$ cat src/rtl/display_pkg.sv
// Shared types and constants for the multiplexed display scanner.
// Holds the scan FSM state type and the all-off anode pattern.
package display_pkg;

    typedef enum logic {
        S_BLANK,
        S_SHOW
    } scan_state_t;

    // Widest anode bus any board top uses; callers slice to their width.
    localparam int MAX_DIGITS = 16;
    localparam logic [MAX_DIGITS-1:0] ANODE_OFF = '1;

endpackage

$ cat src/rtl/scan_prescaler.sv
// Digit-slot counter: counts 0..PRESCALE-1 while en is high.
// Ports: clk, rst_n, en (run), count (slot position), slot_end (last cycle).
module scan_prescaler #(
    parameter int PRESCALE = 50000
) (
    input  logic                        clk,
    input  logic                        rst_n,
    input  logic                        en,
    output logic [$clog2(PRESCALE)-1:0] count,
    output logic                        slot_end
);
    localparam int CW = $clog2(PRESCALE);
    localparam logic [CW-1:0] LAST = CW'(PRESCALE - 1);

    assign slot_end = en && (count == LAST);

    always_ff @(posedge clk or negedge rst_n) begin
        if (!rst_n) begin
            count <= '0;
        end else if (en) begin
            count <= slot_end ? '0 : count + 1'b1;
        end
    end

endmodule

$ cat src/rtl/display_scan_ctrl.sv
// Time-multiplexed scan controller feeding one shared seven_seg decoder.
// Ports: load_valid/load_ready/load_data/load_mask (word handshake into a
// shadow buffer), dec_in/dec_en (decoder), digit_an_n (active-low anodes),
// frame_start (pulse on digit 0 slot start).
module display_scan_ctrl
    import display_pkg::*;
#(
    parameter int DIGITS   = 4,
    parameter int PRESCALE = 50000,
    parameter int BLANK    = 8
) (
    input  logic                clk,
    input  logic                rst_n,
    input  logic                load_valid,
    output logic                load_ready,
    input  logic [4*DIGITS-1:0] load_data,
    input  logic [DIGITS-1:0]   load_mask,
    output logic [3:0]          dec_in,
    output logic                dec_en,
    output logic [DIGITS-1:0]   digit_an_n,
    output logic                frame_start
);
    localparam int CW = $clog2(PRESCALE);
    localparam int IW = $clog2(DIGITS);
    localparam logic [CW-1:0] BLANK_LAST = CW'(BLANK - 1);
    localparam logic [IW-1:0] IDX_LAST = IW'(DIGITS - 1);
    localparam logic [DIGITS-1:0] AN_OFF = ANODE_OFF[DIGITS-1:0];

    scan_state_t state, state_nx;

    // run is low only on the cycle between reset release and the first
    // edge; it holds the scan at slot 0 so that edge can launch the
    // registered frame_start for digit 0.
    logic          run;
    logic [CW-1:0] count;
    logic          slot_end;
    logic [IW-1:0] idx, idx_nx;

    logic [4*DIGITS-1:0] act_data, pend_data, data_nx;
    logic [DIGITS-1:0]   act_mask, pend_mask, mask_nx;
    logic                pend_full, pend_full_nx;
    logic                accept, commit;

    logic [DIGITS-1:0] an_d;
    logic              en_d, fs_d;
    logic [3:0]        din_d;

    scan_prescaler #(
        .PRESCALE (PRESCALE)
    ) u_pre (
        .clk      (clk),
        .rst_n    (rst_n),
        .en       (run),
        .count    (count),
        .slot_end (slot_end)
    );

    always_ff @(posedge clk or negedge rst_n) begin
        if (!rst_n) begin
            state <= S_BLANK;
            idx   <= '0;
        end else begin
            state <= state_nx;
            idx   <= idx_nx;
        end
    end

    always_comb begin
        state_nx = state;
        idx_nx   = idx;
        unique case (state)
            S_BLANK: if (run && count == BLANK_LAST) state_nx = S_SHOW;
            S_SHOW:  if (slot_end) state_nx = S_BLANK;
        endcase
        if (slot_end) begin
            idx_nx = (idx == IDX_LAST) ? '0 : idx + 1'b1;
        end
    end

    // Outputs are launched from the next-cycle scan position so they line
    // up with the counter value they describe.
    always_comb begin
        accept       = load_valid && load_ready;
        commit       = run && pend_full && count == '0 && idx == '0;
        data_nx      = commit ? pend_data : act_data;
        mask_nx      = commit ? pend_mask : act_mask;
        pend_full_nx = accept || (pend_full && !commit);
        an_d         = AN_OFF;
        en_d         = 1'b0;
        din_d        = 4'h0;
        if (state_nx == S_SHOW) begin
            din_d = data_nx[{idx_nx, 2'b00} +: 4];
            if (!mask_nx[idx_nx]) begin
                an_d[idx_nx] = 1'b0;
                en_d         = 1'b1;
            end
        end
        fs_d = (!run || slot_end) && idx_nx == '0;
    end

    always_ff @(posedge clk or negedge rst_n) begin
        if (!rst_n) begin
            run         <= 1'b0;
            act_data    <= '0;
            act_mask    <= '0;
            pend_data   <= '0;
            pend_mask   <= '0;
            pend_full   <= 1'b0;
            load_ready  <= 1'b1;
            digit_an_n  <= AN_OFF;
            dec_en      <= 1'b0;
            dec_in      <= 4'h0;
            frame_start <= 1'b0;
        end else begin
            run        <= 1'b1;
            act_data   <= data_nx;
            act_mask   <= mask_nx;
            pend_full  <= pend_full_nx;
            load_ready <= !pend_full_nx;
            if (accept) begin
                pend_data <= load_data;
                pend_mask <= load_mask;
            end
            digit_an_n  <= an_d;
            dec_en      <= en_d;
            dec_in      <= din_d;
            frame_start <= fs_d;
        end
    end

endmodule

$ cat config.mk
export PLATFORM = asap7
export DESIGN_NAME = display_scan_ctrl
export DESIGN_NICKNAME = d
export VERILOG_FILES = /design/src/rtl/display_pkg.sv /design/src/rtl/scan_prescaler.sv /design/src/rtl/display_scan_ctrl.sv
export SDC_FILE = /design/constraint.sdc
export NUM_CORES = 1
export LEC_CHECK = 0
export BUFFER_PORTS_ARGS = -buffer_cell BUFx4_ASAP7_75t_R
export CORE_ASPECT_RATIO = 1.1
export CORE_MARGIN = 3
export CORE_UTILIZATION = 45
export CORNER = WC
export DETAILED_ROUTE_END_ITERATION = 8
export PLACE_DENSITY = 0.71
export SYNTH_ARGS = -nofsm -noshare
export SYNTH_HDL_FRONTEND = slang
export SYNTH_SLANG_ARGS = --single-unit
$ cat constraint.sdc
# times in ps, capacitances in fF
create_clock -name clk -period 610 [get_ports clk]
set_clock_uncertainty 5 [all_clocks]
set_input_delay 0 -clock clk [delete_from_list [all_inputs] [get_ports clk]]
set_output_delay 0 -clock clk [all_outputs]
set_load 5 [all_outputs]
Word level (Yosys, flattened, before mapping)

Index checks and enable logic that the tools add are counted.

Register bits: 72

Muxes and demuxes: 17
Bitwise gates (word level): 2
$lt $le $gt $ge: 2
Shifts and indexed selects: 1
Equality and inequality tests: 3
Reduce and logical (&&, ||, !) cells: 17
Add/sub/neg operators: 2

Operators by type and width:

| cell                                                                                | number |
|---|---|
| 16-bit two-way mux                                                                  | 2 |
| 16-bit by 1-bit adder with 16-bit output, second input constant                     | 1 |
| 16-bit equality test, second input constant                                         | 1 |
| 16-bit by 3-bit equality test with 1-bit output, second input constant              | 1 |
| 16-bit logical NOT                                                                  | 1 |
| 4-bit two-way mux                                                                   | 4 |
| 16-bit by 5-bit variable part select with 4-bit output                              | 1 |
| 1-bit logical AND                                                                   | 9 |
| 1-bit two-way mux                                                                   | 6 |
| 2-bit logical NOT                                                                   | 2 |
| 2-bit two-way mux                                                                   | 2 |
| 4-bit NOT                                                                           | 1 |
| 1-bit logical NOT                                                                   | 3 |
| 2-bit by 3-bit less-than comparator with 1-bit output, second input constant        | 1 |
| 2-bit by 1-bit adder with 2-bit output, second input constant                       | 1 |
| 1-bit binary-select mux with 2-bit select                                           | 1 |
| 1-bit demux with 2-bit select                                                       | 1 |
| 2-bit equality test, second input constant                                          | 1 |
| 2-bit by 1-bit greater-or-equal comparator with 1-bit output, second input constant | 1 |
| 1-bit logical OR                                                                    | 2 |
| 1-bit case mux with 2 select lines                                                  | 1 |
| 1-bit NOT                                                                           | 1 |

Depth between registers and ports, before layout

Gate-level depths: netlist of the first run.

Word-level depth: 10
Mapped depth: 10
Gate-level depth less buffers: 6

Hierarchy

A second synthesis of the first run with hierarchy kept.

Cells, all modules: 310
Area, all modules: 48.960 µm²

By module, submodules not included:

| module            | area each (µm²) | seq. area each (µm²) | instances | cells each |
|---|---|---|---|---|
| display_scan_ctrl | 36.873          | 21.228               | 1         | 227 |
| scan_prescaler    | 12.087          | 6.065                | 1         | 83 |

Worst setup path after synthesis of the first run

No wires, ideal clock.

Path kind: register to register
Start point: reg u_pre.count[0]
End point: reg dec_en
Buffers on the path: 4
Slack: 73.0 ps
Period minus slack after synthesis: 537.0 ps
Stages on the path, launching flop included: 11
Arrival: 499.0 ps
Path through: DFFASRHQNx1 > BUFx6f > OR5x1 > BUFx6f > OR3x1 > OA21x2 > BUFx6f > OA211x2 > AOI21x1 > AO32x1 > BUFx3

Cells in the longest elaborated chain, start to end: 8
Elaborated cells between the ends (all ways): 16
Classes of those cells: eq/ne: 2; mux: 9; reduce/logical: 5

RTL lines:

| element                                   | line                     | RTL |
|---|---|---|
| start, declared                           | scan_prescaler.sv:9      | `output logic [$clog2(PRESCALE)-1:0] count,` |
| start signal, assigned                    | scan_prescaler.sv:21     | `count <= slot_end ? '0 : count + 1'b1;` |
| 16-bit logical NOT                        | display_scan_ctrl.sv:84  | `commit = run && pend_full && count == '0 && idx == '0;` |
| 1-bit logical AND (2 in series)           | display_scan_ctrl.sv:84  |  |
| 4-bit two-way mux                         | display_scan_ctrl.sv:86  | `mask_nx = commit ? pend_mask : act_mask;` |
| 1-bit binary-select mux with 2-bit select | display_scan_ctrl.sv:93  | `if (!mask_nx[idx_nx]) begin` |
| 1-bit two-way mux (not written as such)   | display_scan_ctrl.sv:93  |  |
| 1-bit two-way mux                         | display_scan_ctrl.sv:93  |  |
| 1-bit two-way mux (*)                     | display_scan_ctrl.sv:91  | `if (state_nx == S_SHOW) begin` |
| named net en_d                            | display_scan_ctrl.sv:45  | `logic en_d, fs_d;` |
| end signal, assigned                      | display_scan_ctrl.sv:125 | `dec_en <= en_d;` |
| end, declared                             | display_scan_ctrl.sv:19  | `output logic dec_en,` |

Mark *: on every way through the listed nets, which the timed path passes. The rest lies on a longest branch. The select of a mux whose other input is x is not followed.
A chain may end at the register's enable or synchronous reset.

Worst setup path after layout of the first run

Start point: reg u_pre.count[11]
End point: reg dec_en

Cells in the longest elaborated chain, start to end: 8
Elaborated cells between the ends (all ways): 16
Classes of those cells: eq/ne: 2; mux: 9; reduce/logical: 5

RTL lines:

| element                                   | line |
|---|---|
| 16-bit logical NOT                        | display_scan_ctrl.sv:84 |
| 1-bit logical AND (2 in series)           | display_scan_ctrl.sv:84 |
| 4-bit two-way mux                         | display_scan_ctrl.sv:86 |
| 1-bit binary-select mux with 2-bit select | display_scan_ctrl.sv:93 |
| 1-bit two-way mux (not written as such)   | display_scan_ctrl.sv:93 |
| 1-bit two-way mux                         | display_scan_ctrl.sv:93 |
| 1-bit two-way mux (*)                     | display_scan_ctrl.sv:91 |

Every way passes the cells marked *; elsewhere a longest branch is shown, timed or not. The select of a mux whose other input is x is not followed.

==> qor.csv, run 1 <==
metric;value;unit
power_density;6700;nW/um^2
ir_worst_vdd;2.83;mV
wire_per_inst;1.67;um
io_pins;34;
synth_seq_cells;72;
numCtsBuffers;9;
cp.required;676;ps
cts_sinks;72;
grt-ovfl-total;0;
htreeDepth;3;
maxSlewHeadroom;43.4;%
start_util;47.2;%
maxSlewViolCount;0;
period_share;85.7;%
layout.nets;520;
finalSetupViolations;0;
max_stage_delay;115;ps
cts_root_buffer;BUFx2;
worst-path-max-fanout;11;
ant_nets;0;
crit_path_start_kind;flop;
p_leak;0.616;uW
drt_iter0_drc;116;
drv_cap;0;
worstPathArrival;588;ps
path_cells;AND4x1, AND5x1, AND3x1, AO21x1, AND2x2, AO32x1;
grt_max_degree;46;
post-route-cell-area;64.8;sq um
drive_gt1_share;37.3;%
fin_tns_setup;0;ps
avgSynthCellArea;0.160;sq um
path_clk_slew;56;ps
cp-end-kind;flop;
place_area;57.0;sq um
crit_type;reg2reg;
synth.distinct_cells;33;
clockBufferDepth;2;
fp.dieH;17.0;um
syn_to_final_growth;30.4;%
clk_latency;99;ps
drt-pass1-iter-count;4;
hold_class;in2reg;
cpLargestDelayFamily;simple AND/OR/NAND/NOR gates;
rows;39;
wirelength;968;um
cts_tree;built;
syn_area;49.7;sq um
core-area;105;sq um
grt_usage;4.28;%
fmax;1910;MHz
hpwl;655;um
grt_pass1_vias;3192;
path_buf_inv;0;
netlist_instances;310;
drc;0;
ys_seq_area_share;54.9;%
fin_util;61.6;%
port_buffers;33;
slowest_stage;DFFASRHQNx1;
die-area;273;sq um
status;finished, final reports clean;
antennaDiodeCount;0;
hold_violations;0;
worst_pin_slew;181;ps
grt_pass1_wl;1.54;mm
rsz0062_at_grt;no;
fillers;554;
min_period;523;ps
viasPerCell;6.04;
synth_warnings;1;
vias;3503;
die_w;16.0;um
place_congestion;0.540;
## metrics by stage
step	hold slack [ps]	setup WS (ps)	cells	total power (uW)
after floorplan	-47.8	73.0	382	323
after global placement	38.9	101	480	342
final	9.73	87.3	580	434
after detailed placement	39.3	90.9	480	345
after global routing	0.953	74.2	580	451
after CTS	1.07	84.1	570	434
## placed cells by master (no fill, tap or decap), types with 13 or more instances in the layout
| master | instances |
|---|---|
| AO21x1 | 31 |
| BUFx4 | 33 |
| AND2x2 | 17 |
| INVx1 | 27 |
| OAI21x1 | 15 |
| AND3x1 | 27 |
| OR3x1 | 18 |
| NOR2x1 | 13 |
| TIEHIx1 | 73 |
| DFFASRHQNx1 | 72 |
| BUFx2 | 98 |
## final timing paths
check / depth (start not counted) / slack [ps] / endpoint / startpoint
max: 6 / 87 / dec_en$_DFF_PN0_ / u_pre.count[11]$_DFFE_PN0P_
min: 5 / 10 / pend_data[14]$_DFFE_PN0P_ / load_data[14]
max reg2reg: 6 / 87 / dec_en$_DFF_PN0_ / u_pre.count[11]$_DFFE_PN0P_
min reg2reg: 1 / 76 / act_data[13]$_DFF_PN0_ / act_data[13]$_DFF_PN0_
max in group asynchronous: 6 / 491 / digit_an_n[1]$_DFF_PN1_ / rst_n
min in group asynchronous: 6 / 20 / pend_data[2]$_DFFE_PN0P_ / rst_n
## logic make-up after synthesis
group           share of synthesized area, %
simple gates                            20.1
compound gates                          15.4
flops                                   54.9
buf+inv                                 6.51
xor+xnor                                2.90
other cells                           0.0880
## cells in the mapped netlist
| cell type | n | area share, % |
|---|---|---|
| DFFASRHQNx1 | 72 | 55 |
| AO21x1 | 31 | 5.5 |
| AND3x1 | 27 | 4.8 |
| INVx1 | 27 | 2.4 |
| OR3x1 | 18 | 3.2 |
| AND2x2 | 17 | 3.0 |
| OAI21x1 | 15 | 3.5 |
| BUFx2 | 13 | 1.9 |
| NOR2x1 | 13 | 2.3 |
| AOI21x1 | 11 | 2.6 |
| OA211x2 | 9 | 2.1 |
| XOR2x2 | 8 | 2.6 |
| NAND2x1 | 7 | 1.2 |
| OR4x1 | 6 | 1.2 |
| AND4x1 | 5 | 1.0 |
| OR2x2 | 5 | 0.88 |
| BUFx6f | 4 | 1.2 |
| AND5x1 | 2 | 0.47 |
| AO22x1 | 2 | 0.53 |
| AO22x2 | 2 | 0.59 |
| NAND3x1 | 2 | 0.65 |
| OA21x2 | 2 | 0.41 |
| OR5x1 | 2 | 0.47 |
| AO32x1 | 1 | 0.23 |
| BUFx12f | 1 | 0.53 |
| BUFx3 | 1 | 0.18 |
| BUFx4f | 1 | 0.23 |
| INVx2 | 1 | 0.12 |
| NOR2x2 | 1 | 0.29 |
| NOR3x1 | 1 | 0.32 |
| OR2x6 | 1 | 0.35 |
| TIEHIx1 | 1 | 0.088 |
| XNOR2x2 | 1 | 0.32 |
## final cells by class
class,count,area (sq um),share of cell area [%]
inverters,28,1.24,1.91
clock inverters,3,0.262,0.405
well taps,78,2.27,3.51
multi-input cells,189,19.1,29.5
repair buffers,124,10.1,15.6
clock buffers,13,1.31,2.03
tie cells,73,3.19,4.93
flip-flops and latches,72,27.3,42.1
## sequential cells by signal, summed over array words and instances, names as in the netlist
name	count
pend_mask	4
dec_en	1
idx	2
u_pre.count	16
dec_in	4
frame_start	1
pend_full	1
digit_an_n	4
load_ready	1
run	1
pend_data	16
state	1
act_data	16
act_mask	4
## power breakdown
| group | internal [uW] | total, uW | switching (uW) |
|---|---|---|---|
| clock network | 30.0 | 68.4 | 38.4 |
| logic | 95.9 | 179 | 83.1 |
| registers | 161 | 186 | 25.2 |
| total | 287 | 434 | 147 |
## worst min-delay path, stage by stage
cell and delay (ps):
BUFx2 23, BUFx4 37, BUFx2 28, AO21x1 30
BUFx2 28
## layer usage
metal | wire length, um | track usage (%)
M2 | 374 | 9.51
M3 | 443 | 7.88
M4 | 101 | 1.55
M5 | 48 | 2.09
M6 | 0 | 0
M7 | 0 | 0
## repair_timing
item | CTS | global route
hold endpoints to repair | 65 | 13
setup buffers | 0 | 0
hold buffers | 74 | 10
Note: power is estimated with default switching activity, not from simulation.
==> run 2, diff against run 1 <==
--- a/config.mk
+++ b/config.mk
@@ -14,4 +14,6 @@
 export PLACE_DENSITY = 0.71
 export SYNTH_ARGS = -nofsm -noshare
 export SYNTH_HDL_FRONTEND = slang
+export SYNTH_HIERARCHICAL = 1
+export SYNTH_MINIMUM_KEEP_SIZE = 0
 export SYNTH_SLANG_ARGS = --single-unit
==> run 2 against run 1 <==
Net effect:
- register-to-register slack worse by 69 ps
- sequential share of layout area is 0.41 points lower
- routed wire length is 0.41% lower
- clock power is 4.1% lower
- synthesized cell count stayed put
- global-route usage is 0.15 points higher
- clock-buffer cell count is 2 lower
- setup slack worse by 69 ps
- fmax is 12% lower
- sequential power is 2% higher
- sequential cell count stayed put
- synthesized area is 1.5% lower
==> qor.csv, run 2 <==
metric;value;unit
status;finished, final reports clean;
min_path_cells;5;
wirelength;964;um
p_comb_share;37.5;%
sequentialPowerShare;46.4;%
fin_total_pwr;409;uW
drive_gt1_share;37.3;%
m2Wirelength;357;um
crit_path_start_kind;flop;
syn_to_final_growth;33.6;%
yosys_most_used_dff;DFFASRHQNx1;
fmax;1690;MHz
fin_util;62.9;%
clk_latency;101;ps
fillers;522;
drc;0;
drt_iter0_drc;143;
cts_root_buffer;BUFx2;
viasPerCell;5.84;
pre_cts_ws;18.9;ps
die_w;15.9;um
cts_tree;built;
wire_per_inst;1.63;um
min_period;592;ps
synth_top_area_share;55.7;%
reg_top3;act_data (16), pend_data (16), u_pre/count (16);
path_clk_slew;63;ps
gr-max-usage-layer;M2;
ant_nets;0;
layout.nets;533;
numCtsBuffers;9;
drt-pass1-iter-count;4;
clockBufferDepth;2;
dr_wl_m4;106;um
hold_class;in2reg;
async_flop_share;100;%
period_share;97.0;%
core-area;104;sq um
p_leak;0.629;uW
antennaDiodeCount;0;
p_int;269;uW
crit_type;reg2reg;
worst-path-max-fanout;5;
wl_m3;457;um
synth_area_leaders;DFFASRHQNx1 56%, AOI21x1 4.1%, AO21x1 3.9%;
grt_pass1_wl;1.55;mm
synth.largest_area_cell;DFFASRHQNx1;
ir_worst_vdd;2.52;mV
fp.dieH;16.9;um
htreeDepth;3;
grt_max_degree;57;
synth_warnings;33;
die-area;270;sq um
clkPwrFrac;16.1;%
finalWorstSetupSlack;18.5;ps
most-common-layout-cells;105 x BUFx2, 73 x TIEHIx1, 72 x DFFASRHQNx1;
worstPathArrival;658;ps
maxSlewViolCount;0;
power.switching;139;uW
grtUsagem3;8.40;%
hold_violations;0;
avgSynthCellArea;0.158;sq um
vias;3465;
ys_seq_area_share;55.7;%
grt_use_m2;9.41;%
finalSetupViolations;0;
worst_r2r_path_depth;10;
synth.distinct_cells;29;
grt_pass1_vias;3263;
grt-ovfl-total;0;
path_cells;INVx2, INVx1, OR5x1, OR3x1, INVx2, XNOR2x2, AO21x1, OA211x2, OA211x2, NAND2x1;
syn_area;49.0;sq um
synth_seq_cells;72;
yosysMostFrequentCell;DFFASRHQNx1;
worst_pin_slew;189;ps
slowest_stage;DFFASRHQNx1;
drv_cap;0;
layout_commonest_cell;BUFx2;
port_buffers;33;
rows;39;
r2r_slack;18;ps
cts_sinks;72;
hpwl;662;um
start_util;47.1;%
grt_use_m4;1.98;%
maxSlewHeadroom;40.8;%
place_congestion;0.573;
cp.required;677;ps
p_sw_share;33.9;%
cp-end-kind;flop;
ys_top_cells_by_count;72 x DFFASRHQNx1, 43 x INVx1, 22 x AO21x1;
power_density;6250;nW/um^2
io_pins;34;
netlist_instances;310;
grt_usage;4.43;%
max_stage_delay;111;ps
==> run 2: timing repair <==
item                       CTS  global route
hold endpoints to repair    79            12
setup endpoints to repair    0             3
hold buffers                75            12
setup buffers                0             1
==> run 2: final timing paths <==
check	from	endpoint
hold / removal	load_mask[0]	pend_mask[0]$_DFFE_PN0P_
max in group asynchronous	rst_n	u_pre/count[10]$_DFFE_PN0P_
hold reg to reg	pend_data[13]$_DFFE_PN0P_	act_data[13]$_DFF_PN0_
setup reg to reg	run$_DFF_PN0_	digit_an_n[1]$_DFF_PN1_
min in group asynchronous	rst_n	u_pre/count[7]$_DFFE_PN0P_
setup / recovery	run$_DFF_PN0_	digit_an_n[1]$_DFF_PN1_
==> run 2: logic make-up after synthesis <==
family | count (synthesis) | share of synthesized area [%]
AOI/OAI and AO/OA | 74 | 16.8
xor gates and xnor gates | 8 | 2.68
buffers and inverters | 55 | 5.84
DFF | 72 | 55.7
other | 2 | 0.179
and+or+nand+nor | 99 | 18.8
==> run 2: area by class of cell <==
class,count,area (sq um),area share [%]
multi-input cells,181,18.7,28.6
inverters,43,1.91,2.92
flip-flops and latches,72,27.3,41.7
clock buffers,11,1.04,1.58
clock inverters,5,0.467,0.713
well taps,78,2.27,3.48
tie cells,73,3.19,4.88
repair buffers,130,10.5,16.1
==> run 2: power by group through the flow <==
stage	sequential, uW	combinational (uW)	clock, uW
finish	190	153	65.6
global route	193	162	70.5
CTS	190	151	66.3
detailed placement	193	128	0
global placement	192	126	0
floorplan	189	107	0
==> run 2: metal layers <==
layer | vias to the layer above | part of all wire, %
M7 | - | 0
M2 | 1915 | 37
M3 | 153 | 47
M5 | 2 | 4.6
M1 | 1364 | -
M6 | 0 | 0
M4 | 31 | 11
==> run 2: through the flow <==
stage | instances | setup TNS [ps] | hold slack (ps) | area, sq um
2_1_floorplan | 381 | 0 | -47.8 | 52.1
3_3_place_gp | 489 | 0 | 43.2 | 57.4
3_5_place_dp | 489 | 0 | 43.5 | 57.4
4_1_cts | 580 | 0 | 0.620 | 64.5
5_1_grt | 593 | -0.972 | 0.198 | 65.4
6_report | 593 | 0 | 9.27 | 65.4
==> run 2: critical path, delay by kind of cell, from the launching register on <==
| family | cells | cell delay, ps |
|---|---|---|
| compound gates | 3 | 151 |
| flops | 1 | 111 |
| xor+xnor | 1 | 68 |
| buf+inv | 3 | 74 |
| simple gates | 3 | 155 |
==> run 3, diff against run 2 <==
--- a/config.mk
+++ b/config.mk
@@ -6,7 +6,7 @@
 export NUM_CORES = 1
 export LEC_CHECK = 0
 export BUFFER_PORTS_ARGS = -buffer_cell BUFx4_ASAP7_75t_R
-export CORE_ASPECT_RATIO = 1.1
+export CORE_ASPECT_RATIO = 0.7
 export CORE_MARGIN = 3
 export CORE_UTILIZATION = 45
 export CORNER = WC
==> run 3 against run 2 <==
Net effect:
- die area rose by 0.69%
- critical path depth rose by 1
- cell area fell by 2.4%
- sequential power barely moved
- critical path type unchanged
==> qor.csv, run 3 (same netlist as run 2, synthesis figures left out) <==
metric;value;unit
status;finished, final reports clean;
grt_max_degree;57;
syn_to_final_growth;30.5;%
die_w;18.5;um
fin_cells;559;
layout.nets;516;
min_period;592;ps
grt_usage;4.59;%
clk_latency;92;ps
die-area;272;sq um
path_clk_slew;34;ps
period_share;97.1;%
fmax;1690;MHz
whs;5.49;ps
ant_nets;0;
drv_cap;0;
cp-end-kind;flop;
grt-ovfl-total;0;
antennaDiodeCount;0;
cp.required;666;ps
drt_iter0_drc;75;
wire_per_inst;1.78;um
drc;0;
htreeDepth;3;
layout_commonest_cell;BUFx2;
worstPathArrival;648;ps
numCtsBuffers;9;
power_density;6490;nW/um^2
grt_pass1_vias;3161;
crit_type;reg2reg;
wirelength;996;um
maxSlewHeadroom;39.4;%
crit_path_start_kind;flop;
rows;31;
worst-path-max-fanout;5;
port_buffers;33;
drt-pass1-iter-count;3;
io_pins;34;
clockBufferDepth;2;
grt_pass1_wl;1.59;mm
worst_pin_slew;194;ps
fp.dieH;14.7;um
hold_class;in2async;
start_util;47.1;%
cts_root_buffer;BUFx4;
core-area;104;sq um
hold_violations;0;
drive_gt1_share;35.2;%
fillers;536;
vias;3471;
cts_tree;built;
ir_worst_vdd;1.49;mV
placed_cells;474;
hpwl;715;um
p_leak;0.619;uW
post-route-cell-area;63.9;sq um
fin_total_pwr;415;uW
most-common-layout-cells;79 x BUFx2, 73 x TIEHIx1, 72 x DFFASRHQNx1;
place_congestion;0.557;
viasPerCell;6.21;
cts_sinks;72;
reg_top3;act_data (16), pend_data (16), u_pre/count (16);
place_area;57.0;sq um
finalSetupViolations;0;
maxSlewViolCount;0;
==> run 3: cell types whose count changed in the layout (fill, tap and decap cells not counted) <==
| cell | delta |
|---|---|
| INVx4 | -2 |
| BUFx4 | +9 |
| BUFx10 | +1 |
| BUFx2 | -26 |
| INVx3 | +2 |
| BUFx8 | -1 |
| INVx1 | -1 |
| INVx2 | +1 |
| INVx6 | -1 |
==> run 3: power by group <==
part | total, uW | switching [uW] | internal [uW]
combinational | 152 | 69.0 | 82.1
sequential | 191 | 30.0 | 161
clock | 71.9 | 37.9 | 33.9
total | 415 | 137 | 277
==> run 3: layer usage <==
layer	vias to the layer above	track usage [%]	part of all wire [%]	routed length [um]
M1	1328	-	-	-
M2	1911	10.8	40	395
M3	205	8.08	45	444
M4	27	2.15	13	125
M5	0	1.43	3.1	31
M6	0	0	0	0
M7	-	0	0	0
==> run 3: what timing repair did <==
action,CTS,global route
setup buffers,0,1
setup endpoints to repair,0,3
hold buffers,69,0
endpoints found under the hold margin,83,0
==> run 3: final timing paths <==
kind | endpoint | slack [ps] | cells after the start | from
max in group asynchronous | dec_en$_DFF_PN0_ | 532 | 5 | rst_n
setup reg to reg | digit_an_n[0]$_DFF_PN1_ | 18 | 11 | run$_DFF_PN0_
setup / recovery | digit_an_n[0]$_DFF_PN1_ | 18 | 11 | run$_DFF_PN0_
min in group clk | load_ready$_DFF_PN1_ | 9 | 5 | load_valid
hold / removal | u_pre/count[4]$_DFFE_PN0P_ | 5 | 5 | rst_n
hold reg to reg | act_data[1]$_DFF_PN0_ | 76 | 1 | act_data[1]$_DFF_PN0_
==> run 3: critical path: stages (launching register included) <==
cell and delay, ps:
DFFASRHQNx1 103, INVx2 29, INVx2 19, OR5x1 79
OR3x1 56, INVx2 25, INVx1 24, OR3x1 49
AO21x1 39, OA211x2 54, OA211x2 58, NAND2x1 20
==> run 3: stage by stage <==
| stage | setup TNS [ps] | util [%] | worst slack [ps] |
|---|---|---|---|
| after floorplan | 0 | - | 1.75 |
| after global placement | 0 | 54.9 | 30.2 |
| after detailed placement | 0 | 54.9 | 10.3 |
| after CTS | 0 | 61.4 | 5.15 |
| after global routing | -1.07 | 61.5 | -1.07 |
| final | 0 | 61.5 | 17.6 |
==> run 3: layout make-up <==
| cell class | count | area [sq um] | share of cell area (%) |
|---|---|---|---|
| Clock buffer | 11 | 1.33 | 2.08 |
| Clock inverter | 4 | 0.321 | 0.502 |
| Inverter | 43 | 1.92 | 3.01 |
| Multi-Input combinational cell | 181 | 18.7 | 29.3 |
| Sequential cell | 72 | 27.3 | 42.7 |
| Tap cell | 62 | 1.81 | 2.83 |
| Tie cell | 73 | 3.19 | 5.00 |
| Timing Repair Buffer | 113 | 9.30 | 14.6 |
